The PDK used here is IHP SG13G2 with a modified .lib file: the timing, capacitance and power values were changed, while the .lef, .gds and wire RC files are unchanged. All results below are for the modified .lib, and differ from what the original PDK gives.

==> src/rtl/uart_frame_ctrl_pkg.sv <==
// Shared types and constants for the UART command-frame controller.
// Checksum support is selected with the UART_FRAME_CSUM_EN macro.
package uart_frame_pkg;

  localparam int ADDR_W  = 24;
  localparam int ENTRY_W = ADDR_W + 8;

  localparam logic [7:0] CMD_WR = 8'h01;
  localparam logic [7:0] CMD_RD = 8'h02;

  typedef logic [2:0] state_t;

  localparam state_t S_IDLE   = 3'd0;
  localparam state_t S_CMD    = 3'd1;
  localparam state_t S_ADDR   = 3'd2;
  localparam state_t S_LEN    = 3'd3;
  localparam state_t S_DATA   = 3'd4;
  localparam state_t S_CSUM   = 3'd5;
  localparam state_t S_RD_REQ = 3'd6;
  localparam state_t S_DRAIN  = 3'd7;

  localparam logic [2:0] ERR_OK   = 3'd0;
  localparam logic [2:0] ERR_CMD  = 3'd1;
  localparam logic [2:0] ERR_LEN  = 3'd2;
  localparam logic [2:0] ERR_TMO  = 3'd3;
  localparam logic [2:0] ERR_CSUM = 3'd4;
  localparam logic [2:0] ERR_OVF  = 3'd5;

endpackage

==> src/rtl/uart_frame_ctrl_if.sv <==
// Byte-receiver, write-FIFO and read-request signals of uart_frame_ctrl.
// master = the controller, slave = its environment.
interface uart_frame_ctrl_if;
  import uart_frame_pkg::*;

  logic [7:0]        rx_data;
  logic              rx_vld;
  logic              wr_vld;
  logic              wr_rdy;
  logic [ADDR_W-1:0] wr_addr;
  logic [7:0]        wr_data;
  logic              rd_req;
  logic              rd_ack;
  logic [ADDR_W-1:0] rd_addr;
  logic [7:0]        rd_len;
  logic              busy;
  logic              frame_done;
  logic [2:0]        err_code;

  modport master (
    input  rx_data, rx_vld, wr_rdy, rd_ack,
    output wr_vld, wr_addr, wr_data, rd_req, rd_addr, rd_len,
           busy, frame_done, err_code
  );

  modport slave (
    output rx_data, rx_vld, wr_rdy, rd_ack,
    input  wr_vld, wr_addr, wr_data, rd_req, rd_addr, rd_len,
           busy, frame_done, err_code
  );

endinterface

==> src/rtl/uart_frame_ctrl_sync_fifo.sv <==
// First-word fall-through FIFO; a push into a full FIFO is accepted when a
// pop happens in the same cycle. Head data reads as zero while empty.
module sync_fifo #(
  parameter int WIDTH = 8,
  parameter int DEPTH = 4
) (
  input  logic             clk,
  input  logic             rst,
  input  logic             push_i,
  input  logic [WIDTH-1:0] din_i,
  input  logic             pop_i,
  output logic [WIDTH-1:0] dout_o,
  output logic             full_o,
  output logic             empty_o
);
  localparam int AW = $clog2(DEPTH);

  logic [WIDTH-1:0] mem_q [DEPTH];
  logic [AW:0]      wr_ptr_q, rd_ptr_q;
  logic             do_push, do_pop;

  assign empty_o = (wr_ptr_q == rd_ptr_q);
  assign full_o  = (wr_ptr_q[AW] != rd_ptr_q[AW]) &&
                   (wr_ptr_q[AW-1:0] == rd_ptr_q[AW-1:0]);
  assign do_pop  = pop_i && !empty_o;
  assign do_push = push_i && (!full_o || do_pop);
  assign dout_o  = empty_o ? '0 : mem_q[rd_ptr_q[AW-1:0]];

  always_ff @(posedge clk or posedge rst) begin
    if (rst) begin
      wr_ptr_q <= '0;
      rd_ptr_q <= '0;
    end else begin
      if (do_push) wr_ptr_q <= wr_ptr_q + 1'b1;
      if (do_pop)  rd_ptr_q <= rd_ptr_q + 1'b1;
    end
  end

  always_ff @(posedge clk) begin
    if (do_push) mem_q[wr_ptr_q[AW-1:0]] <= din_i;
  end

endmodule

==> src/rtl/uart_frame_ctrl.sv <==
// Parses HEADER/cmd/addr/len/payload frames into buffered writes or a read request.
// Define UART_FRAME_CSUM_EN to expect a trailing XOR checksum byte.
//
// state  | meaning
// IDLE   | waiting for HEADER
// CMD    | expecting command byte
// ADDR   | collecting 3 address bytes, MSB first
// LEN    | expecting length byte
// DATA   | pushing payload bytes (or discarding after overflow)
// CSUM   | expecting checksum byte
// RD_REQ | holding rd_req until rd_ack
// DRAIN  | waiting for the write FIFO to empty
module uart_frame_ctrl
  import uart_frame_pkg::*;
#(
  parameter logic [7:0] HEADER     = 8'hA5,
  parameter int         TIMEOUT    = 26040,
  parameter int         FIFO_DEPTH = 4
) (
  input logic               clk,
  input logic               rst,
  uart_frame_ctrl_if.master bus
);
  localparam int TMO_W = $clog2(TIMEOUT);
`ifdef UART_FRAME_CSUM_EN
  localparam logic [7:0] CSUM_EXTRA = 8'd1;
`else
  localparam logic [7:0] CSUM_EXTRA = 8'd0;
`endif

  state_t            state_q, state_d;
  logic              is_rd_q, is_rd_d;
  logic              discard_q, discard_d;
  logic              done_q, done_d;
  logic [1:0]        abyte_q, abyte_d;
  logic [2:0]        err_q, err_d;
  logic [7:0]        len_q, len_d;
  logic [7:0]        cnt_q, cnt_d;
  logic [ADDR_W-1:0] addr_q, addr_d;
  logic [TMO_W-1:0]  tmo_q, tmo_d;
`ifdef UART_FRAME_CSUM_EN
  logic [7:0]        csum_q, csum_d;
`endif

  logic              rx_vld, push, pop, full, empty, active;
  logic [7:0]        rx_data, ovf_rem;
  logic [ENTRY_W-1:0] fifo_dout;

  assign rx_vld  = bus.rx_vld;
  assign rx_data = bus.rx_data;
  assign pop     = !empty && bus.wr_rdy;
  assign active  = (state_q inside {S_CMD, S_ADDR, S_LEN, S_DATA, S_CSUM});
  assign ovf_rem = cnt_q - 8'd1 + CSUM_EXTRA;

  always_comb begin
    state_d   = state_q;
    is_rd_d   = is_rd_q;
    discard_d = discard_q;
    done_d    = 1'b0;
    abyte_d   = abyte_q;
    err_d     = err_q;
    len_d     = len_q;
    cnt_d     = cnt_q;
    addr_d    = addr_q;
    push      = 1'b0;
    tmo_d     = tmo_q;
    if (rx_vld || !active) tmo_d = TMO_W'(TIMEOUT - 1);
    else if (tmo_q != '0)  tmo_d = tmo_q - 1'b1;

    case (state_q)
      S_IDLE: if (rx_vld && rx_data == HEADER) begin
        state_d   = S_CMD;
        err_d     = ERR_OK;
        discard_d = 1'b0;
      end
      S_CMD: if (rx_vld) begin
        abyte_d = 2'd0;
        if (rx_data == CMD_WR || rx_data == CMD_RD) begin
          is_rd_d = (rx_data == CMD_RD);
          state_d = S_ADDR;
        end else begin
          err_d   = ERR_CMD;
          done_d  = 1'b1;
          state_d = S_IDLE;
        end
      end
      S_ADDR: if (rx_vld) begin
        addr_d  = {addr_q[ADDR_W-9:0], rx_data};
        abyte_d = abyte_q + 2'd1;
        if (abyte_q == 2'd2) state_d = S_LEN;
      end
      S_LEN: if (rx_vld) begin
        len_d = rx_data;
        cnt_d = rx_data;
        if (rx_data == 8'd0) begin
          err_d   = ERR_LEN;
          done_d  = 1'b1;
          state_d = S_IDLE;
        end else if (!is_rd_q) begin
          state_d = S_DATA;
        end else begin
`ifdef UART_FRAME_CSUM_EN
          state_d = S_CSUM;
`else
          state_d = S_RD_REQ;
`endif
        end
      end
      S_DATA: if (rx_vld) begin
        if (discard_q) begin
          cnt_d = cnt_q - 8'd1;
          if (cnt_q == 8'd1) state_d = S_DRAIN;
        end else if (full && !pop) begin
          // Remaining payload (and checksum) is consumed by count so it cannot start a new frame.
          err_d     = ERR_OVF;
          discard_d = 1'b1;
          cnt_d     = ovf_rem;
          if (ovf_rem == 8'd0) state_d = S_DRAIN;
        end else begin
          push   = 1'b1;
          addr_d = addr_q + 1'b1;
          cnt_d  = cnt_q - 8'd1;
          if (cnt_q == 8'd1) begin
`ifdef UART_FRAME_CSUM_EN
            state_d = S_CSUM;
`else
            state_d = S_DRAIN;
`endif
          end
        end
      end
`ifdef UART_FRAME_CSUM_EN
      S_CSUM: if (rx_vld) begin
        if (rx_data != csum_q) err_d = ERR_CSUM;
        if (!is_rd_q)                state_d = S_DRAIN;
        else if (rx_data == csum_q)  state_d = S_RD_REQ;
        else begin
          done_d  = 1'b1;
          state_d = S_IDLE;
        end
      end
`endif
      S_RD_REQ: if (bus.rd_ack) begin
        done_d  = 1'b1;
        state_d = S_IDLE;
      end
      S_DRAIN: if (empty) begin
        done_d  = 1'b1;
        state_d = S_IDLE;
      end
      default: ;
    endcase

    if (active && !rx_vld && tmo_q == '0) begin
      err_d   = ERR_TMO;
      state_d = S_DRAIN;
    end

`ifdef UART_FRAME_CSUM_EN
    csum_d = csum_q;
    if (state_q == S_IDLE) csum_d = '0;
    else if ((rx_vld && state_q inside {S_CMD, S_ADDR, S_LEN}) || push)
      csum_d = csum_q ^ rx_data;
`endif
  end

  always_ff @(posedge clk or posedge rst) begin
    if (rst) begin
      state_q   <= S_IDLE;
      is_rd_q   <= 1'b0;
      discard_q <= 1'b0;
      done_q    <= 1'b0;
      abyte_q   <= '0;
      err_q     <= ERR_OK;
      len_q     <= '0;
      cnt_q     <= '0;
      addr_q    <= '0;
      tmo_q     <= TMO_W'(TIMEOUT - 1);
`ifdef UART_FRAME_CSUM_EN
      csum_q    <= '0;
`endif
    end else begin
      state_q   <= state_d;
      is_rd_q   <= is_rd_d;
      discard_q <= discard_d;
      done_q    <= done_d;
      abyte_q   <= abyte_d;
      err_q     <= err_d;
      len_q     <= len_d;
      cnt_q     <= cnt_d;
      addr_q    <= addr_d;
      tmo_q     <= tmo_d;
`ifdef UART_FRAME_CSUM_EN
      csum_q    <= csum_d;
`endif
    end
  end

  sync_fifo #(.WIDTH(ENTRY_W), .DEPTH(FIFO_DEPTH)) u_fifo (
    .clk     (clk),
    .rst     (rst),
    .push_i  (push),
    .din_i   ({addr_q, rx_data}),
    .pop_i   (pop),
    .dout_o  (fifo_dout),
    .full_o  (full),
    .empty_o (empty)
  );

  assign bus.wr_vld     = !empty;
  assign bus.wr_addr    = fifo_dout[ENTRY_W-1:8];
  assign bus.wr_data    = fifo_dout[7:0];
  assign bus.rd_req     = (state_q == S_RD_REQ);
  assign bus.rd_addr    = addr_q;
  assign bus.rd_len     = len_q;
  assign bus.busy       = (state_q != S_IDLE);
  assign bus.frame_done = done_q;
  assign bus.err_code   = err_q;

endmodule
==> src/flat_wrapper.sv <==
// flat-port wrapper written by rule: the top's interface ports become plain ports
module uart_frame_ctrl_flat import uart_frame_pkg::*;
#(
  parameter logic [7:0] HEADER     = 8'hA5,
  parameter int         TIMEOUT    = 26040,
  parameter int         FIFO_DEPTH = 4
)
  (clk, rst, bus_rx_data, bus_rx_vld, bus_wr_rdy, bus_rd_ack, bus_wr_vld, bus_wr_addr, bus_wr_data, bus_rd_req, bus_rd_addr, bus_rd_len, bus_busy, bus_frame_done, bus_err_code);
  uart_frame_ctrl_if bus_i ();
  input logic clk;
  input logic rst;
  input wire logic [$bits(bus_i.rx_data)-1:0] bus_rx_data;
  input wire logic [$bits(bus_i.rx_vld)-1:0] bus_rx_vld;
  input wire logic [$bits(bus_i.wr_rdy)-1:0] bus_wr_rdy;
  input wire logic [$bits(bus_i.rd_ack)-1:0] bus_rd_ack;
  output wire logic [$bits(bus_i.wr_vld)-1:0] bus_wr_vld;
  output wire logic [$bits(bus_i.wr_addr)-1:0] bus_wr_addr;
  output wire logic [$bits(bus_i.wr_data)-1:0] bus_wr_data;
  output wire logic [$bits(bus_i.rd_req)-1:0] bus_rd_req;
  output wire logic [$bits(bus_i.rd_addr)-1:0] bus_rd_addr;
  output wire logic [$bits(bus_i.rd_len)-1:0] bus_rd_len;
  output wire logic [$bits(bus_i.busy)-1:0] bus_busy;
  output wire logic [$bits(bus_i.frame_done)-1:0] bus_frame_done;
  output wire logic [$bits(bus_i.err_code)-1:0] bus_err_code;
  assign bus_i.rx_data = bus_rx_data;
  assign bus_i.rx_vld = bus_rx_vld;
  assign bus_i.wr_rdy = bus_wr_rdy;
  assign bus_i.rd_ack = bus_rd_ack;
  assign bus_wr_vld = bus_i.wr_vld;
  assign bus_wr_addr = bus_i.wr_addr;
  assign bus_wr_data = bus_i.wr_data;
  assign bus_rd_req = bus_i.rd_req;
  assign bus_rd_addr = bus_i.rd_addr;
  assign bus_rd_len = bus_i.rd_len;
  assign bus_busy = bus_i.busy;
  assign bus_frame_done = bus_i.frame_done;
  assign bus_err_code = bus_i.err_code;
  uart_frame_ctrl #(.HEADER(HEADER), .TIMEOUT(TIMEOUT), .FIFO_DEPTH(FIFO_DEPTH)) u_core (.clk(clk), .rst(rst), .bus(bus_i));
endmodule
==> config.mk <==
export PLATFORM = ihp-sg13g2
export DESIGN_NAME = uart_frame_ctrl_flat
export DESIGN_NICKNAME = d
export VERILOG_FILES = /design/src/rtl/uart_frame_ctrl_pkg.sv /design/src/rtl/uart_frame_ctrl_if.sv /design/src/rtl/uart_frame_ctrl_sync_fifo.sv /design/src/rtl/uart_frame_ctrl.sv /design/src/flat_wrapper.sv
export SDC_FILE = /design/constraint.sdc
export NUM_CORES = 1
export LEC_CHECK = 0
export BUFFER_PORTS_ARGS = -buffer_cell sg13g2_buf_4
export CAP_MARGIN = 20
export CORE_AREA = 18 18 248 251
export CTS_CLUSTER_SIZE = 5
export DETAILED_ROUTE_END_ITERATION = 6
export DIE_AREA = 0 0 266 269
export LIB_FILES = /design/modified/sg13g2_stdcell_typ_1p20V_25C.lib
export PLACE_DENSITY = 0.52
export SYNTH_ARGS = -nofsm -noshare
export SYNTH_HDL_FRONTEND = slang
export SYNTH_HIERARCHICAL = 1
export SYNTH_SLANG_ARGS = --single-unit
==> constraint.sdc <==
create_clock -name clk -period 3.4 [get_ports clk]
set_input_delay 0.68 -clock clk [delete_from_list [all_inputs] [get_ports clk]]
set_output_delay 0.68 -clock clk [all_outputs]
set_load 0.05 [all_outputs]
==> ihp-sg13g2_excerpts/config.mk <==
# Some lines of ihp-sg13g2/config.mk
# The design's config.mk overrides what is set with ?=.
export DONT_USE_CELLS += \
sg13g2_lgcp_1 \
sg13g2_sighold \
sg13g2_slgcp_1 \
sg13g2_dfrbp_2
export MIN_ROUTING_LAYER    ?= Metal2
export MAX_ROUTING_LAYER    ?= Metal5
==> ihp-sg13g2_excerpts/tech.lef <==
# Some lines of ihp-sg13g2/lef/sg13g2_tech.lef
LAYER Metal1
  TYPE ROUTING ;
  DIRECTION HORIZONTAL ;
  PITCH 0.42 ;
  WIDTH 0.16 ;
END Metal1
LAYER Metal2
  TYPE ROUTING ;
  DIRECTION VERTICAL ;
  PITCH 0.48 ;
  WIDTH 0.20 ;
END Metal2
LAYER Metal3
  TYPE ROUTING ;
  DIRECTION HORIZONTAL ;
  PITCH 0.42 ;
  WIDTH 0.20 ;
END Metal3
LAYER Metal4
  TYPE ROUTING ;
  DIRECTION VERTICAL ;
  PITCH 0.48 ;
  WIDTH 0.20 ;
END Metal4
LAYER Metal5
  TYPE ROUTING ;
  DIRECTION HORIZONTAL ;
  PITCH 0.42 ;
  WIDTH 0.20 ;
END Metal5
# Some lines of ihp-sg13g2/lef/sg13g2_stdcell.lef
SITE CoreSite
  CLASS CORE ;
  SIZE 0.48 BY 3.78 ;
END CoreSite
==> ihp-sg13g2_excerpts/setRC.tcl <==
# Some lines of ihp-sg13g2/setRC.tcl
# Resistance in kohm and capacitance in pF, per um of wire. Final timing uses extracted values instead.
set_layer_rc -layer Metal2 -resistance 2.53519E-03 -capacitance 1.69121E-04
set_layer_rc -layer Metal3 -resistance 1.54329E-03 -capacitance 1.82832E-04
set_layer_rc -layer Metal4 -resistance 6.31424E-04 -capacitance 1.66454E-04
set_layer_rc -layer Metal5 -resistance 6.84051E-04 -capacitance 8.57431E-05
set_wire_rc -signal -resistance 2.07259E-03 -capacitance 1.73072E-04
set_wire_rc -clock -resistance 2.48603E-03 -capacitance 1.44812E-04
==> ihp-sg13g2_excerpts/modified/cells.lib <==
/* Modified .lib (not the original IHP SG13G2 values) */
/* An excerpt, not the whole library; the values are the modified ones that the flow read. It holds,
   for a selection of cell families, the type with the most instances after synthesis of the first
   run. It also covers part of the worst setup path after layout of the first run. Some of that
   path's arcs have their delay table, with only the index points near the path's slews and loads.
   Of an arc's conditions, only those that set its delay on the path are kept. Further tables are
   examples, with their first few index points only. Everything else is left out. */
/* /design/modified/sg13g2_stdcell_typ_1p20V_25C.lib (modified) */
library (sg13g2_stdcell_typ_1p20V_25C) {
  delay_model : table_lookup;
  capacitive_load_unit (1,pf);
  leakage_power_unit : "1pW";
  time_unit : "1ns";
  voltage_unit : "1V";
  input_threshold_pct_fall : 50;
  input_threshold_pct_rise : 50;
  nom_voltage : 1.2;
  output_threshold_pct_fall : 50;
  output_threshold_pct_rise : 50;
  slew_lower_threshold_pct_fall : 20;
  slew_lower_threshold_pct_rise : 20;
  slew_upper_threshold_pct_fall : 80;
  slew_upper_threshold_pct_rise : 80;
  power_lut_template (POWER_7x7ds1) {
    variable_1 : input_transition_time;
    variable_2 : total_output_net_capacitance;
  }
  lu_table_template (TIMING_DELAY_7x7ds1) {
    variable_1 : input_net_transition;
    variable_2 : total_output_net_capacitance;
  }
  power_lut_template (passive_POWER_7x1ds1) {
    variable_1 : input_transition_time;
  }
  cell (sg13g2_a21oi_1) {
    area : 9.072;
    cell_leakage_power : 153.399;
    pin (Y) {
      direction : "output";
      function : "!((A1*A2)+B1)";
      max_capacitance : 0.3;
    }
    pin (A1) {
      direction : "input";
      capacitance : 0.00370712;
    }
    pin (A2) {
      direction : "input";
      capacitance : 0.00375087;
    }
    pin (B1) {
      direction : "input";
      capacitance : 0.0035403;
    }
  }
  cell (sg13g2_a22oi_1) {
    area : 10.8486;
    pin (Y) {
      direction : "output";
      function : "!((A1*A2)+(B1*B2))";
      max_capacitance : 0.3;
      timing () {
        related_pin : "B1";
        timing_sense : negative_unate;
        timing_type : combinational;
        when : "(A1 * !A2)";
        cell_fall (TIMING_DELAY_7x7ds1) {
          index_1 ("0.0186, 0.0966");
          index_2 ("0.001, 0.0234, 0.039");
          values ( \
            "0.0231808, 0.0781886, 0.115901", \
            "0.0383936, 0.100167, 0.138319" \
          );
        }
      }
    }
    pin (A1) {
      direction : "input";
      capacitance : 0.00381744;
    }
    pin (A2) {
      direction : "input";
      capacitance : 0.0038077;
    }
    pin (B1) {
      direction : "input";
      capacitance : 0.00373658;
    }
    pin (B2) {
      direction : "input";
      capacitance : 0.00370893;
    }
  }
  cell (sg13g2_and2_1) {
    area : 9.072;
    cell_leakage_power : 100.455;
    pin (X) {
      direction : "output";
      function : "(A*B)";
      max_capacitance : 0.3;
      timing () {
        related_pin : "A";
        timing_sense : positive_unate;
        timing_type : combinational;
        cell_rise (TIMING_DELAY_7x7ds1) {
          index_1 ("0.0186, 0.0966");
          index_2 ("0.001, 0.0234");
          values ( \
            "0.0583418, 0.118872", \
            "0.0866687, 0.148056" \
          );
        }
      }
    }
    pin (A) {
      direction : "input";
      capacitance : 0.00330533;
    }
    pin (B) {
      direction : "input";
      capacitance : 0.00329696;
    }
  }
  cell (sg13g2_buf_1) {
    area : 7.2576;
    cell_leakage_power : 144.515;
    pin (X) {
      direction : "output";
      function : "A";
      max_capacitance : 0.3;
      timing () {
        related_pin : "A";
        timing_sense : positive_unate;
        timing_type : combinational;
        cell_fall (TIMING_DELAY_7x7ds1) {
          index_1 ("0.6408, 1.263, 2.5074");
          index_2 ("0.039, 0.0648");
          values ( \
            "0.17153, 0.207768", \
            "0.207382, 0.243857", \
            "0.25382, 0.292104" \
          );
        }
      }
    }
    pin (A) {
      direction : "input";
      capacitance : 0.0028066;
    }
  }
  cell (sg13g2_dfrbpq_1) {
    area : 48.9888;
    cell_leakage_power : 403.308;
    pin (Q) {
      direction : "output";
      function : "IQ";
      max_capacitance : 0.3;
      timing () {
        related_pin : "CLK";
        timing_sense : non_unate;
        timing_type : rising_edge;
        cell_rise (TIMING_DELAY_7x7ds1) {
          index_1 ("0.0186, 0.0966");
          index_2 ("0.039, 0.0648");
          values ( \
            "0.233087, 0.296333", \
            "0.266758, 0.329688" \
          );
        }
      }
    }
    pin (CLK) {
      direction : "input";
      capacitance : 0.00318513;
      internal_power () {
        rise_power (passive_POWER_7x1ds1) {
          index_1 ("0.0186, 0.0966");
          values ( \
            "0.0142504, 0.013752" \
          );
        }
      }
    }
    pin (D) {
      direction : "input";
      capacitance : 0.00163256;
    }
    pin (RESET_B) {
      direction : "input";
      capacitance : 0.00584966;
    }
    ff (IQ,IQN) {
      clear : "RESET_B'";
      clocked_on : "CLK";
      next_state : "D";
    }
  }
  cell (sg13g2_inv_1) {
    area : 5.4432;
    cell_leakage_power : 73.7137;
    pin (Y) {
      direction : "output";
      function : "!(A)";
      max_capacitance : 0.3;
      timing () {
        related_pin : "A";
        timing_sense : negative_unate;
        timing_type : combinational;
        cell_fall (TIMING_DELAY_7x7ds1) {
          index_1 ("0.0186, 0.0966");
          index_2 ("0.0234, 0.039");
          values ( \
            "0.0425674, 0.0628987", \
            "0.0695315, 0.0917344" \
          );
        }
      }
    }
    pin (A) {
      direction : "input";
      capacitance : 0.00321154;
    }
  }
  cell (sg13g2_mux2_1) {
    area : 18.144;
    cell_leakage_power : 169.974;
    pin (X) {
      direction : "output";
      function : "(!S*A0)+(S*A1)";
      max_capacitance : 0.3;
      timing () {
        related_pin : "S";
        timing_sense : negative_unate;
        timing_type : combinational;
        when : "(A0 * !A1)";
        cell_rise (TIMING_DELAY_7x7ds1) {
          index_1 ("0.0966, 0.174");
          index_2 ("0.001, 0.0234");
          values ( \
            "0.123556, 0.181113", \
            "0.140746, 0.198281" \
          );
        }
      }
      internal_power () {
        related_pin : "S";
        rise_power (POWER_7x7ds1) {
          index_1 ("0.0186, 0.0966, 0.174");
          index_2 ("0.001, 0.0234");
          values ( \
            "0.0110737, 0.011538", \
            "0.0109622, 0.011403", \
            "0.0109242, 0.0112786" \
          );
        }
      }
    }
    pin (A0) {
      direction : "input";
      capacitance : 0.00297519;
    }
    pin (A1) {
      direction : "input";
      capacitance : 0.00308653;
    }
    pin (S) {
      direction : "input";
      capacitance : 0.00540383;
    }
  }
  cell (sg13g2_nand2_1) {
    area : 7.2576;
    cell_leakage_power : 108.057;
    pin (Y) {
      direction : "output";
      function : "!(A*B)";
      max_capacitance : 0.3;
    }
    pin (A) {
      direction : "input";
      capacitance : 0.00300137;
    }
    pin (B) {
      direction : "input";
      capacitance : 0.00309724;
    }
  }
  cell (sg13g2_nand2b_1) {
    area : 9.072;
    pin (Y) {
      direction : "output";
      function : "!(!A_N*B)";
      max_capacitance : 0.3;
      timing () {
        related_pin : "A_N";
        timing_sense : positive_unate;
        timing_type : combinational;
        cell_fall (TIMING_DELAY_7x7ds1) {
          index_1 ("0.0186, 0.0966, 0.174");
          index_2 ("0.001, 0.0234, 0.039, 0.0648");
          values ( \
            "0.0519997, 0.131709, 0.184895, 0.272688", \
            "0.0787322, 0.158934, 0.212248, 0.300141", \
            "0.0953172, 0.175766, 0.229081, 0.317017" \
          );
        }
      }
    }
    pin (A_N) {
      direction : "input";
      capacitance : 0.00233187;
    }
    pin (B) {
      direction : "input";
      capacitance : 0.00314638;
    }
  }
  cell (sg13g2_nor2_1) {
    area : 7.2576;
    cell_leakage_power : 59.7049;
    pin (Y) {
      direction : "output";
      function : "!(A+B)";
      max_capacitance : 0.3;
      timing () {
        related_pin : "B";
        timing_sense : negative_unate;
        timing_type : combinational;
        cell_rise (TIMING_DELAY_7x7ds1) {
          index_1 ("0.0966, 0.174");
          index_2 ("0.0234, 0.039");
          values ( \
            "0.215379, 0.310984", \
            "0.250636, 0.347605" \
          );
        }
      }
    }
    pin (A) {
      direction : "input";
      capacitance : 0.00346638;
    }
    pin (B) {
      direction : "input";
      capacitance : 0.00332773;
    }
  }
  cell (sg13g2_o21ai_1) {
    area : 9.072;
    cell_leakage_power : 102.578;
    pin (Y) {
      direction : "output";
      function : "!((A1+A2)*B1)";
      max_capacitance : 0.3;
      timing () {
        related_pin : "A1";
        timing_sense : negative_unate;
        timing_type : combinational;
        cell_rise (TIMING_DELAY_7x7ds1) {
          index_1 ("0.0186, 0.0966, 0.174");
          index_2 ("0.001, 0.0234");
          values ( \
            "0.0401049, 0.134176", \
            "0.057209, 0.153619", \
            "0.0683304, 0.170259" \
          );
        }
      }
      internal_power () {
        related_pin : "B1";
        rise_power (POWER_7x7ds1) {
          index_1 ("0.0186, 0.0966");
          index_2 ("0.001, 0.0234, 0.039");
          values ( \
            "0.00264099, 0.00344187, 0.00342998", \
            "0.00240182, 0.0030738, 0.00313457" \
          );
        }
      }
    }
    pin (A1) {
      direction : "input";
      capacitance : 0.00350641;
    }
    pin (A2) {
      direction : "input";
      capacitance : 0.00347422;
    }
    pin (B1) {
      direction : "input";
      capacitance : 0.00333802;
    }
  }
  cell (sg13g2_or2_1) {
    area : 9.072;
    cell_leakage_power : 143.619;
    pin (X) {
      direction : "output";
      function : "(A+B)";
      max_capacitance : 0.3;
      timing () {
        related_pin : "A";
        timing_sense : positive_unate;
        timing_type : combinational;
        cell_rise (TIMING_DELAY_7x7ds1) {
          index_1 ("0.0186, 0.0966, 0.174");
          index_2 ("0.001, 0.0234, 0.039");
          values ( \
            "0.038893, 0.0844153, 0.114384", \
            "0.064536, 0.110419, 0.140425", \
            "0.0810729, 0.127556, 0.157533" \
          );
        }
      }
    }
    pin (A) {
      direction : "input";
      capacitance : 0.00333281;
    }
    pin (B) {
      direction : "input";
      capacitance : 0.00310111;
    }
  }
  cell (sg13g2_tiehi) {
    area : 7.2576;
    cell_leakage_power : 71.4213;
    pin (L_HI) {
      direction : "output";
      function : "1";
    }
  }
  cell (sg13g2_xnor2_1) {
    area : 14.5152;
    cell_leakage_power : 157.761;
    pin (Y) {
      direction : "output";
      function : "!(A^B)";
      max_capacitance : 0.3;
      timing () {
        related_pin : "A";
        timing_sense : non_unate;
        timing_type : combinational;
        cell_fall (TIMING_DELAY_7x7ds1) {
          index_1 ("0.0966, 0.174");
          index_2 ("0.001, 0.0234");
          values ( \
            "0.0725271, 0.169701", \
            "0.0901853, 0.199663" \
          );
        }
      }
    }
    pin (A) {
      direction : "input";
      capacitance : 0.00832025;
    }
    pin (B) {
      direction : "input";
      capacitance : 0.0075307;
    }
  }
}
The following results are with the modified .lib, not the original.
# ---- Cells and area after synthesis of the first run, for the excerpt's cell types
# cell n total_area_um2
set synth_cells_by_type {}
lappend synth_cells_by_type {dfrbpq_1 200 9797.8}
lappend synth_cells_by_type {mux2_1 143 2594.6}
lappend synth_cells_by_type {o21ai_1 58 526.2}
lappend synth_cells_by_type {a21oi_1 39 353.8}
lappend synth_cells_by_type {and2_1 38 344.7}
lappend synth_cells_by_type {buf_1 38 275.8}
lappend synth_cells_by_type {nand2_1 36 261.3}
lappend synth_cells_by_type {nor2_1 32 232.2}
lappend synth_cells_by_type {inv_1 32 174.2}
lappend synth_cells_by_type {a22oi_1 20 217.0}
lappend synth_cells_by_type {nand2b_1 20 181.4}
lappend synth_cells_by_type {xnor2_1 12 174.2}
lappend synth_cells_by_type {or2_1 4 36.3}
lappend synth_cells_by_type {tiehi 1 7.3}
lappend synth_cells_by_type {{types not in the excerpt (21)} 171 3149.8}
lappend synth_cells_by_type {total 844 18326.5}

# ---- Worst setup path after layout of the first run, arc by arc
# With extracted wires. A load is pins plus wire; the timer also models wire resistance, so a delay can differ from the table's value at that load.
dict set report layout_launch {
  kind {register to register}
  launch_clk_at_ns 0.2376
}
# cell pins edges input_wire_delay_ns in_slew_ns load_cap_pF cell_delay_ns t_out_ns
set layout_arcs {}
lappend layout_arcs {dfrbpq_1 CLK->Q rise->rise 0.0000 0.0173 0.0422 0.2399 0.4775}
lappend layout_arcs {xnor2_1 A->Y rise->fall 0.0010 0.1550 0.0129 0.1424 0.6209}
lappend layout_arcs {nand3b_1 C->Y fall->rise 0.0002 0.0965 0.0091 0.0748 0.6958}
lappend layout_arcs {inv_1 A->Y rise->fall 0.0001 0.0566 0.0256 0.0584 0.7543}
lappend layout_arcs {nor2b_1 A->Y fall->rise 0.0006 0.0515 0.0348 0.2635 1.0184}
lappend layout_arcs {nand2b_1 A_N->Y rise->rise 0.0009 0.3146 0.0137 0.1428 1.1620}
lappend layout_arcs {a22oi_1 B1->Y rise->fall 0.0001 0.0594 0.0085 0.0507 1.2129}
lappend layout_arcs {nand2b_1 A_N->Y fall->fall 0.0001 0.0485 0.0272 0.1548 1.3678}
lappend layout_arcs {nor2_1 B->Y fall->rise 0.0004 0.1400 0.0302 0.2770 1.6452}
lappend layout_arcs {nand4_1 C->Y rise->fall 0.0005 0.2803 0.0740 0.6201 2.2657}
lappend layout_arcs {buf_1 A->X fall->fall 0.0014 0.6758 0.0612 0.2036 2.4708}
lappend layout_arcs {mux2_1 S->X fall->rise 0.0019 0.1242 0.0036 0.1364 2.6090}
dict set report layout_capture {
  arrival_ns 2.6090
  required_time_ns 3.5358
  path_slack_ns 0.9267
}

The following results are with the modified .lib, not the original.
==> reports/results.tsv, run 1 <==
metric	value	unit
Buffers & Inverters on Critical Path	2	
crit-path cells	xnor2_1, nand3b_1, inv_1, nor2b_1, nand2b_1, a22oi_1, nand2b_1, nor2_1, nand4_1, buf_1, mux2_1	
setup violators final	0	
XOR/XNOR share of the synthesized area	0.01505	
RR Startpoint	u_core/u_fifo/wr_ptr_q[0]$_DFFE_PP0P_	
post-CTS sizing	0	
Clk Latency, worst-skew pair	0.24	ns
die height	269	um
setup TNS	0	ns
Synth warnings	5	
RSZ-0062 raised after global routing	no	
post-place setup slack	0.6576	ns
Post-Route WL	35050	um
max-slew violations	0	
die area	0.07155	sq mm
Simple-Gate Fraction of Synth Area	0.1149	
min cycle time layout	2.473	ns
CP Capture Type	register	
Area growth, synth to finish	19.18	%
Final HPWL DP	26170	um
predominant post-synthesis flop cell	dfrbpq_1	
main combinational cell family by area after synthesis	multiplexers	
CTS tree	done	
final hold vios	0	
CORE AREA	0.05290	sq mm
Die X	266	um
Setup Skew	0.004054	ns
ranking of synthesized cells by area	dfrbpq_1 53%, mux2_1 14%, mux4_1 6.7%	
top cells by count, synth	200 x dfrbpq_1, 143 x mux2_1, 58 x o21ai_1	
vias in the first global route	7537	
slowest CP cell	nand4_1	
drt drc	0	
largest net degree at the start of global routing	17	
global placement routability congestion	0.5039	
worst endpoint data arrival time	2.61	ns
Synth area leader	dfrbpq_1	
drt first-iter violations	291	
post-DR vias/cell	6.044	
Syn Std Cell Area	0.01833	sq mm
Min-Delay Path Class	register to register	
worst vdd ir	0.004307	V
H-tree depth	5	
nets	1154	
Num CTS Buffers	49	
global-route wire length before repair	53810	um
max-fanout violation count	1	
vias after detailed routing	6933	
Sink Count	200	
status	finished with violations	
final clock period utilization by the worst path	0.7274	
maximum clock rate	404.3	MHz
tap cells	0	
Synth top area share	0.5346	
Crit Path Max Fanout	8	
sequential element share of the synthesized area	0.5346	
multiplexer area fraction after synthesis	0.2081	
Initial Util	0.3464	
Setup WS post-layout	0.9267	ns
GRT overflow	0	
Root Buffer	buf_8	
Leakage Power	2489	nW
# rows	61	
IO Port Bufs	83	
Reg clk slew, reported paths	0.02	ns
Post CTS Setup Buffer Count	0	
Worst Path Required	3.54	ns
Synth Area per Inst	21.71	sq um
most common cell in the netlist	dfrbpq_1	
Compound-Gate Fraction of Synth Area	0.06906	
CTS Buffer Depth	3	
most used cell along the critical path	nand2b_1	
#FFs+latches synth	200	
average wire per standard cell	30.56	um
proportion of layout cells with a drive suffix above 1	0.1255	
# diodes	0	
kind of critical path	register to register	
Hold Crit Start	u_core/tmo_q[2]$_DFFE_PP1P_	
max_slew headroom	0.7305	
Max Cap Viol	0	
Power per Cell Area	303.6	mW/mm^2
CP peak stage delay	0.62	ns
initial antenna violation count	0	
Top delay family on crit path	simple AND/OR/NAND/NOR gates	
DR pass1 iterations	4	
Distinct cells, synth	35	
Slew @ Worst Pin	0.6758	ns
CP Launch Point	u_core/u_fifo/wr_ptr_q[0]$_DFFE_PP0P_	
failing checks	max-fanout violations	
total global routing track utilization	0.06454	
CP Launch Type	register	
# IOs	84	
cts hold-fix bufs	0	
Syn Inst Count	844	
final antenna-violating net count	0	
==> layout make-up <==
class,count,area [sq um]
clock buffer,57,1577
timing repair buffer,179,1901
multi-input combinational,551,7463
sequential,200,9798
tie,128,929.0
fill,3134,31060
inverter,32,174.2
==> metrics by stage <==
| stage | hold WS (ns) | std cells | total power [mW] | utilization | cell area (sq um) |
|---|---|---|---|---|---|
| after floorplan | 0.2250 | 971 | 4.317 | - | 19250 |
| after global placement | 0.2333 | 1090 | 4.392 | 0.3831 | 20270 |
| after detailed placement | 0.2375 | 1090 | 4.393 | 0.3831 | 20270 |
| after CTS | 0.2432 | 1147 | 6.665 | 0.4129 | 21840 |
| after global routing | 0.2572 | 1147 | 6.789 | 0.4129 | 21840 |
| final | 0.2426 | 1147 | 6.630 | 0.4129 | 21840 |
==> tightest hold or removal path, stage by stage (launching register included) <==
cell	delay, ns
dfrbpq_1	0.15
a21oi_1	0.03
nor3_1	0.03
==> registers in the layout, summed over array words and instances, names as in the netlist <==
register and flops:
u_core/bus.rd_addr 24, u_core/bus.rd_len 8, u_core/bus.frame_done 1, u_core/u_fifo/wr_ptr_q 3, u_core/tmo_q 15, u_core/discard_q 1, u_core/abyte_q 2, u_core/bus.err_code 3
u_core/cnt_q 8, u_core/u_fifo/rd_ptr_q 3, u_core/u_fifo/mem_q 128, u_core/state_q 3, u_core/is_rd_q 1
==> per-layer routing <==
metal	vias up	global-route usage	wire length, um	part of all wire
Metal5	-	0	0	0
Metal4	0	0	233	0.0066
Metal3	49	0.1137	16630	0.47
Metal2	3183	0.1471	18190	0.52
Metal1	3701	-	-	-
==> worst paths after layout <==
| check | to | slack [ns] | cells after the start |
|---|---|---|---|
| max | u_core/u_fifo/mem_q[0][23]$_DFFE_PP_ | 0.93 | 11 |
| min | u_core/tmo_q[2]$_DFFE_PP1P_ | 0.24 | 2 |
| max reg2reg | u_core/u_fifo/mem_q[0][23]$_DFFE_PP_ | 0.93 | 11 |
| min reg2reg | u_core/tmo_q[2]$_DFFE_PP1P_ | 0.24 | 2 |
| max in group asynchronous | u_core/bus.rd_len[1]$_DFFE_PP0P_ | 2.25 | 5 |
| min in group asynchronous | u_core/u_fifo/rd_ptr_q[0]$_DFFE_PP0P_ | 0.71 | 2 |
==> layout by cell type, fill, tap and decap left out, types with 8 or more instances in the layout <==
cell type / n
nand4_1: 14
nor3_1: 12
nor4_1: 9
buf_4: 83
tiehi: 128
a21oi_1: 39
nor2_1: 32
a22oi_1: 20
xnor2_1: 12
inv_1: 32
mux4_1: 32
buf_2: 8
and2_1: 38
buf_8: 33
nand2_1: 36
a21o_1: 11
mux2_1: 143
buf_16: 16
nand2b_1: 20
o21ai_1: 58
dfrbpq_1: 200
nand3_1: 28
buf_1: 96
==> cell families after synthesis <==
logic type / count (synthesis)
flops: 200
other cells: 1
buf+inv: 92
mux: 175
compound gates: 130
xor+xnor: 19
simple gates: 227
==> power breakdown <==
part / switching (mW) / internal, mW / total [mW]
combinational: 0.133 / 0.0745 / 0.208
sequential: 0.0260 / 4.14 / 4.16
clock: 0.819 / 1.44 / 2.26
No activity file was read; power rests on OpenSTA's default activity.
==> inputs of run 2 (changes only) <==
--- a/config.mk
+++ b/config.mk
@@ -12,7 +12,7 @@
 export DETAILED_ROUTE_END_ITERATION = 6
 export DIE_AREA = 0 0 266 269
 export LIB_FILES = /design/modified/sg13g2_stdcell_typ_1p20V_25C.lib
-export PLACE_DENSITY = 0.52
+export PLACE_DENSITY = 0.54
 export SYNTH_ARGS = -nofsm -noshare
 export SYNTH_HDL_FRONTEND = slang
 export SYNTH_HIERARCHICAL = 1
==> constraint.sdc (replaced) <==
create_clock -name clk -period 2.1 [get_ports clk]
set_input_delay 0.42 -clock clk [delete_from_list [all_inputs] [get_ports clk]]
set_output_delay 0.42 -clock clk [all_outputs]
set_load 0.05 [all_outputs]
The following results are with the modified .lib, not the original.
==> run 2 against run 1 <==
Largest cell class unchanged. The flow still finishes with violations (max-fanout violations). Non-clock buffer count up 16. Critical endpoint is now bus_wr_addr[22]. Clock power is 62% higher. Cell count rose by 1.4%. Worst hold slack got worse by 0.0029 ns. Clock-buffer cell count stayed put. Sequential share of layout area decreased by 0.28 points.
==> reports/results.tsv, run 2 (synthesis results as in run 1) <==
metric	value	unit	change
tap cells	0		unchanged
drt first-iter violations	249		-14%
drt drc	0		unchanged
total global routing track utilization	0.06470		+0.0001596
Min-Delay Path Class	register to register		
Leakage Power	2474	nW	-0.63%
Root Buffer	buf_8		
die height	269	um	unchanged
GRT overflow	0		unchanged
post-DR vias/cell	6.077		+0.53%
Num CTS Buffers	49		unchanged
worst vdd ir	0.003912	V	-9.2%
WHS Path Cells	2		unchanged
largest net degree at the start of global routing	17		unchanged
Largest register FFs	128		unchanged
Net Sw Frac	0.1482		+0.0006837
Reg clk slew, reported paths	0.02	ns	about the same
Post-Route WL	34930	um	-0.34%
status	finished with violations		
CORE AREA	0.05290	sq mm	unchanged
setup TNS	0	ns	unchanged
# rows	61		unchanged
nets	1170		+1.4%
max_slew headroom	0.8113		+0.08079
die area	0.07155	sq mm	unchanged
Post CTS Setup Buffer Count	0		unchanged
Final HPWL DP	26040	um	-0.48%
Clk pwr share	0.342		about the same
Net Sw Power	1.592	mW	+63%
cts hold-fix bufs	0		unchanged
worst endpoint data arrival time	1.46	ns	-1.15 ns
vias in the first global route	7682		+1.9%
Reg power frac	0.627		about the same
CP Launch Type	register		
post-CTS sizing	0		unchanged
Max Cap Viol	0		unchanged
final clock period utilization by the worst path	0.8967		
placed cells	1106		+1.5%
Slew @ Worst Pin	0.4732	ns	-0.2026 ns
most frequent cells in the layout	200 x dfrbpq_1, 143 x mux2_1, 128 x tiehi, 107 x buf_1, 85 x buf_4		
Clk Latency, worst-skew pair	0.25	ns	about the same
Area growth, synth to finish	19.92	%	
CTS tree	done		
Post-Layout Cell Count	1163		+1.4%
Sink Count	200		unchanged
Setup Skew	0.01844	ns	+0.01439 ns
Fin Hold WS	0.2397	ns	-0.002898 ns
DR pass1 iterations	4		unchanged
failing checks	max-fanout violations		
P_int	9.149	mW	+62%
kind of critical path	register to output pin		
Initial Util	0.3464		unchanged
Die X	266	um	unchanged
Worst Path Required	1.68	ns	-1.86 ns
post-layout util	0.4154		+0.002572
H-tree depth	5		unchanged
max-slew violations	0		unchanged
CP Capture Type	output pin		
Reg2Reg Depth	11		unchanged
initial antenna violation count	0		unchanged
Crit Path Max Fanout	8		unchanged
Fill cells	3144		+0.32%
RSZ-0062 raised after global routing	no		
global placement routability congestion	0.5016		-0.46%
CTS Buffer Depth	3		unchanged
setup violators final	0		unchanged
# diodes	0		unchanged
vias after detailed routing	7067		+1.9%
Power per Cell Area	488.8	mW/mm^2	+61%
Power, Total	10.74	mW	+62%
IO Port Bufs	83		unchanged
min cycle time layout	1.883	ns	
commonest non-fill, non-tap cell in the layout	dfrbpq_1		
power share of the combinational group	0.032		about the same
proportion of layout cells with a drive suffix above 1	0.1281		+0.002572
average wire per standard cell	30.04	um	-1.7%
global-route wire length before repair	53970	um	+0.31%
final antenna-violating net count	0		unchanged
# IOs	84		unchanged
final hold vios	0		unchanged
max-fanout violation count	1		unchanged
maximum clock rate	531.1	MHz	
[run 2: cell types whose count changed in the layout (fill, tap and decap cells not counted)]
cell / change
buf_1: +11
buf_2: +3
buf_4: +2
[run 2: worst paths after layout]
path	start	endpoint	slack, ns
setup / recovery	u_core/u_fifo/rd_ptr_q[0]$_DFFE_PP0P_	bus_wr_addr[22]	0.22
hold / removal	u_core/tmo_q[2]$_DFFE_PP1P_	u_core/tmo_q[2]$_DFFE_PP1P_	0.24
setup reg to reg	u_core/u_fifo/rd_ptr_q[2]$_DFFE_PP0P_	u_core/u_fifo/mem_q[2][1]$_DFFE_PP_	0.24
hold reg to reg	u_core/tmo_q[2]$_DFFE_PP1P_	u_core/tmo_q[2]$_DFFE_PP1P_	0.24
max in group asynchronous	rst	u_core/tmo_q[4]$_DFFE_PP1P_	1.22
min in group asynchronous	rst	u_core/bus.rd_addr[6]$_DFFE_PP0P_	0.41
[run 2: final cells by class]
class	count	area, sq um	area share
clock buffer	57	1577	0.07174
inverter	32	174.2	0.007925
multi-input combinational	551	7463	0.3396
sequential	200	9798	0.4458
timing repair buffer	195	2038	0.09271
tie	128	929.0	0.04227
[run 2: metrics by stage]
step                setup WS [ns]  cell area, sq um
finish                     0.2169             21980
global route              0.04744             21980
floorplan                  0.3110             19250
detailed placement         0.2123             20400
global placement           0.2153             20400
CTS                        0.1745             21980
[run 2: metal layers]
metal | global-route usage | wire length [um] | vias to the layer above | part of all wire
Metal5 | 0 | 0 | - | 0
Metal2 | 0.1464 | 17820 | 3254 | 0.51
Metal3 | 0.1148 | 16780 | 90 | 0.48
Metal1 | - | - | 3723 | -
Metal4 | 0 | 325 | 0 | 0.0093
[run 2: critical path: stages, from the launching register on]
cell and delay [ns]:
dfrbpq_1 0.17, buf_1 0.16, buf_1 0.23, buf_1 0.26
mux4_1 0.25, and2_1 0.07, buf_4 0.06
[run 2: power groups by stage]
stage | clock network (mW) | logic (mW) | registers (mW)
floorplan | 0 | 0.186 | 6.80
CTS | 3.72 | 0.340 | 6.73
detailed placement | 0 | 0.339 | 6.77
global placement | 0 | 0.338 | 6.77
finish | 3.67 | 0.340 | 6.73
global route | 3.90 | 0.374 | 6.73
==> inputs of run 3 (changes only) <==
--- a/config.mk
+++ b/config.mk
@@ -8,11 +8,12 @@
 export BUFFER_PORTS_ARGS = -buffer_cell sg13g2_buf_4
 export CAP_MARGIN = 20
 export CORE_AREA = 18 18 248 251
-export CTS_CLUSTER_SIZE = 5
+export CTS_CLUSTER_SIZE = 4
 export DETAILED_ROUTE_END_ITERATION = 6
 export DIE_AREA = 0 0 266 269
 export LIB_FILES = /design/modified/sg13g2_stdcell_typ_1p20V_25C.lib
 export PLACE_DENSITY = 0.54
+export RECOVER_POWER = 25
 export SYNTH_ARGS = -nofsm -noshare
 export SYNTH_HDL_FRONTEND = slang
 export SYNTH_HIERARCHICAL = 1
==> constraint.sdc (replaced) <==
create_clock -name clk -period 2.1 [get_ports clk]
set_input_delay 0.21 -clock clk [delete_from_list [all_inputs] [get_ports clk]]
set_output_delay 0.21 -clock clk [all_outputs]
set_load 0.05 [all_outputs]
The following results are with the modified .lib, not the original.
==> run 3 against run 2 <==
The run still ends with max-fanout violations unresolved. Non-clock buffer count is 5 lower. Routed wire length increased by 0.25%. Sequential cell count stayed put. Setup slack worse by 0.11 ns. Clock power hardly changed. Worst hold slack got worse by 0.16 ns. Die area did not move. First-iteration DRC count shrank 1.6%. Utilization down 0.23 points. Largest cell class unchanged. Largest power group unchanged.
==> reports/results.tsv, run 3 (synthesis results as in run 1) <==
metric	value	unit	change
nets	1165		-0.43%
kind of critical path	register to output pin		
Leakage Power	2478	nW	+0.17%
Sink Count	200		unchanged
setup TNS	0	ns	unchanged
worst vdd ir	0.005381	V	+38%
CP Capture Type	output pin		
post-layout util	0.4131		-0.002332
GRT overflow	0		unchanged
CP peak stage delay	0.27	ns	about the same
# rows	61		unchanged
worst endpoint data arrival time	1.78	ns	+0.32 ns
drt drc	0		unchanged
CTS tree	done		
global-route wire length before repair	54170	um	+0.37%
CTS Buffer Depth	3		unchanged
maximum clock rate	503.0	MHz	-5.3%
Final HPWL DP	25620	um	-1.6%
Post-Route WL	35020	um	+0.25%
Num CTS Buffers	49		unchanged
max-slew violations	0		unchanged
Root Buffer	buf_8		
slowest CP cell	buf_1		
CP Launch Type	register		
most used cell along the critical path	buf_1		
min cycle time layout	1.988	ns	+0.1050 ns
total global routing track utilization	0.06496		+0.0002527
Worst Path Required	1.89	ns	+0.21 ns
Max Cap Viol	0		unchanged
setup violators final	0		unchanged
final clock period utilization by the worst path	0.9467		+0.05001
die area	0.07155	sq mm	unchanged
most frequent cells in the layout	200 x dfrbpq_1, 143 x mux2_1, 128 x tiehi, 113 x buf_1, 70 x buf_4		
crit-path cells	buf_1, buf_1, buf_1, buf_1, mux4_1, and2_1, buf_4		
Slew @ Worst Pin	0.4649	ns	-0.008348 ns
final hold vios	0		unchanged
average wire per standard cell	30.24	um	+0.69%
largest net degree at the start of global routing	17		unchanged
final antenna-violating net count	0		unchanged
Reg clk slew, reported paths	0.02	ns	about the same
CORE AREA	0.05290	sq mm	unchanged
initial antenna violation count	0		unchanged
Die X	266	um	unchanged
global placement routability congestion	0.5026		+0.20%
die height	269	um	unchanged
Initial Util	0.3464		unchanged
cts hold-fix bufs	0		unchanged
status	finished with violations		
vias after detailed routing	7052		-0.21%
drt first-iter violations	245		-1.6%
vias in the first global route	7614		-0.89%
Clk Latency, worst-skew pair	0.24	ns	about the same
max_slew headroom	0.8146		+0.003329
post-CTS sizing	0		unchanged
IO Port Bufs	83		unchanged
Reg2Reg Depth	12		+1
proportion of layout cells with a drive suffix above 1	0.1192		-0.008946
failing checks	max-fanout violations		
Power per Cell Area	492.2	mW/mm^2	+0.68%
Post CTS Setup Buffer Count	0		unchanged
# diodes	0		unchanged
RSZ-0062 raised after global routing	no		
H-tree depth	5		unchanged
DR pass1 iterations	4		unchanged
Min-Delay Path Class	input pin to register		
# IOs	84		unchanged
WHS Path Cells	2		unchanged
tap cells	0		unchanged
Setup Skew	0.005833	ns	-0.01261 ns
commonest non-fill, non-tap cell in the layout	dfrbpq_1		
max-fanout violation count	1		unchanged
Crit Path Max Fanout	8		unchanged
Area growth, synth to finish	19.25	%	
Largest register FFs	128		unchanged
post-DR vias/cell	6.090		+0.22%
run 3: per-layer routing:
layer	global-route usage	wire (um)	share of wire
Metal5	0	1	0.000029
Metal4	0	419	0.012
Metal2	0.1453	17660	0.50
Metal3	0.1166	16940	0.48
run 3: power by group:
part / switching, mW / internal (mW)
registers: 0.0390 / 6.69
clock network: 1.36 / 2.33
logic: 0.218 / 0.108
run 3: path summary, 6_finish.rpt:
check	from	end	slack (ns)
worst max-delay path	u_core/u_fifo/rd_ptr_q[0]$_DFFE_PP0P_	bus_wr_addr[23]	0.11
worst min-delay path	bus_rx_data[0]	u_core/is_rd_q$_DFFE_PP0P_	0.08
worst max register to register	u_core/u_fifo/wr_ptr_q[2]$_DFFE_PP0P_	u_core/u_fifo/mem_q[3][5]$_DFFE_PP_	0.23
worst min register to register	u_core/tmo_q[2]$_DFFE_PP1P_	u_core/tmo_q[2]$_DFFE_PP1P_	0.24
max in group asynchronous	rst	u_core/bus.rd_addr[6]$_DFFE_PP0P_	1.37
min in group asynchronous	rst	u_core/bus.rd_addr[10]$_DFFE_PP0P_	0.22
run 3: per-stage QoR:
stage / hold WS (ns) / worst slack [ns] / cells / area (sq um) / power (mW)
3_3_place_gp: 0.2336 / 0.3069 / 1101 / 20370 / 7.109
6_report: 0.08432 / 0.1119 / 1158 / 21850 / 10.76
3_5_place_dp: 0.2375 / 0.2548 / 1101 / 20370 / 7.110
4_1_cts: 0.06557 / 0.06875 / 1158 / 21950 / 10.81
5_1_grt: 0.06480 / 0.006694 / 1158 / 21850 / 11.00
2_1_floorplan: 0.2250 / 0.3110 / 971 / 19250 / 6.989
run 3: area by class of cell:
| type | instances | area (sq um) |
|---|---|---|
| fillers | 3156 | 31050 |
| flip-flops and latches | 200 | 9798 |
| multi-input cells | 551 | 7463 |
| repair buffers | 190 | 1914 |
| clock buffers | 57 | 1577 |
| tie cells | 128 | 929.0 |
| inverters | 32 | 174.2 |
run 3: critical path, delay by kind of cell (launching register included):
kind	cells	cell delay, ns
buf+inv	5	0.98
mux	1	0.27
flops	1	0.20
simple gates	1	0.08
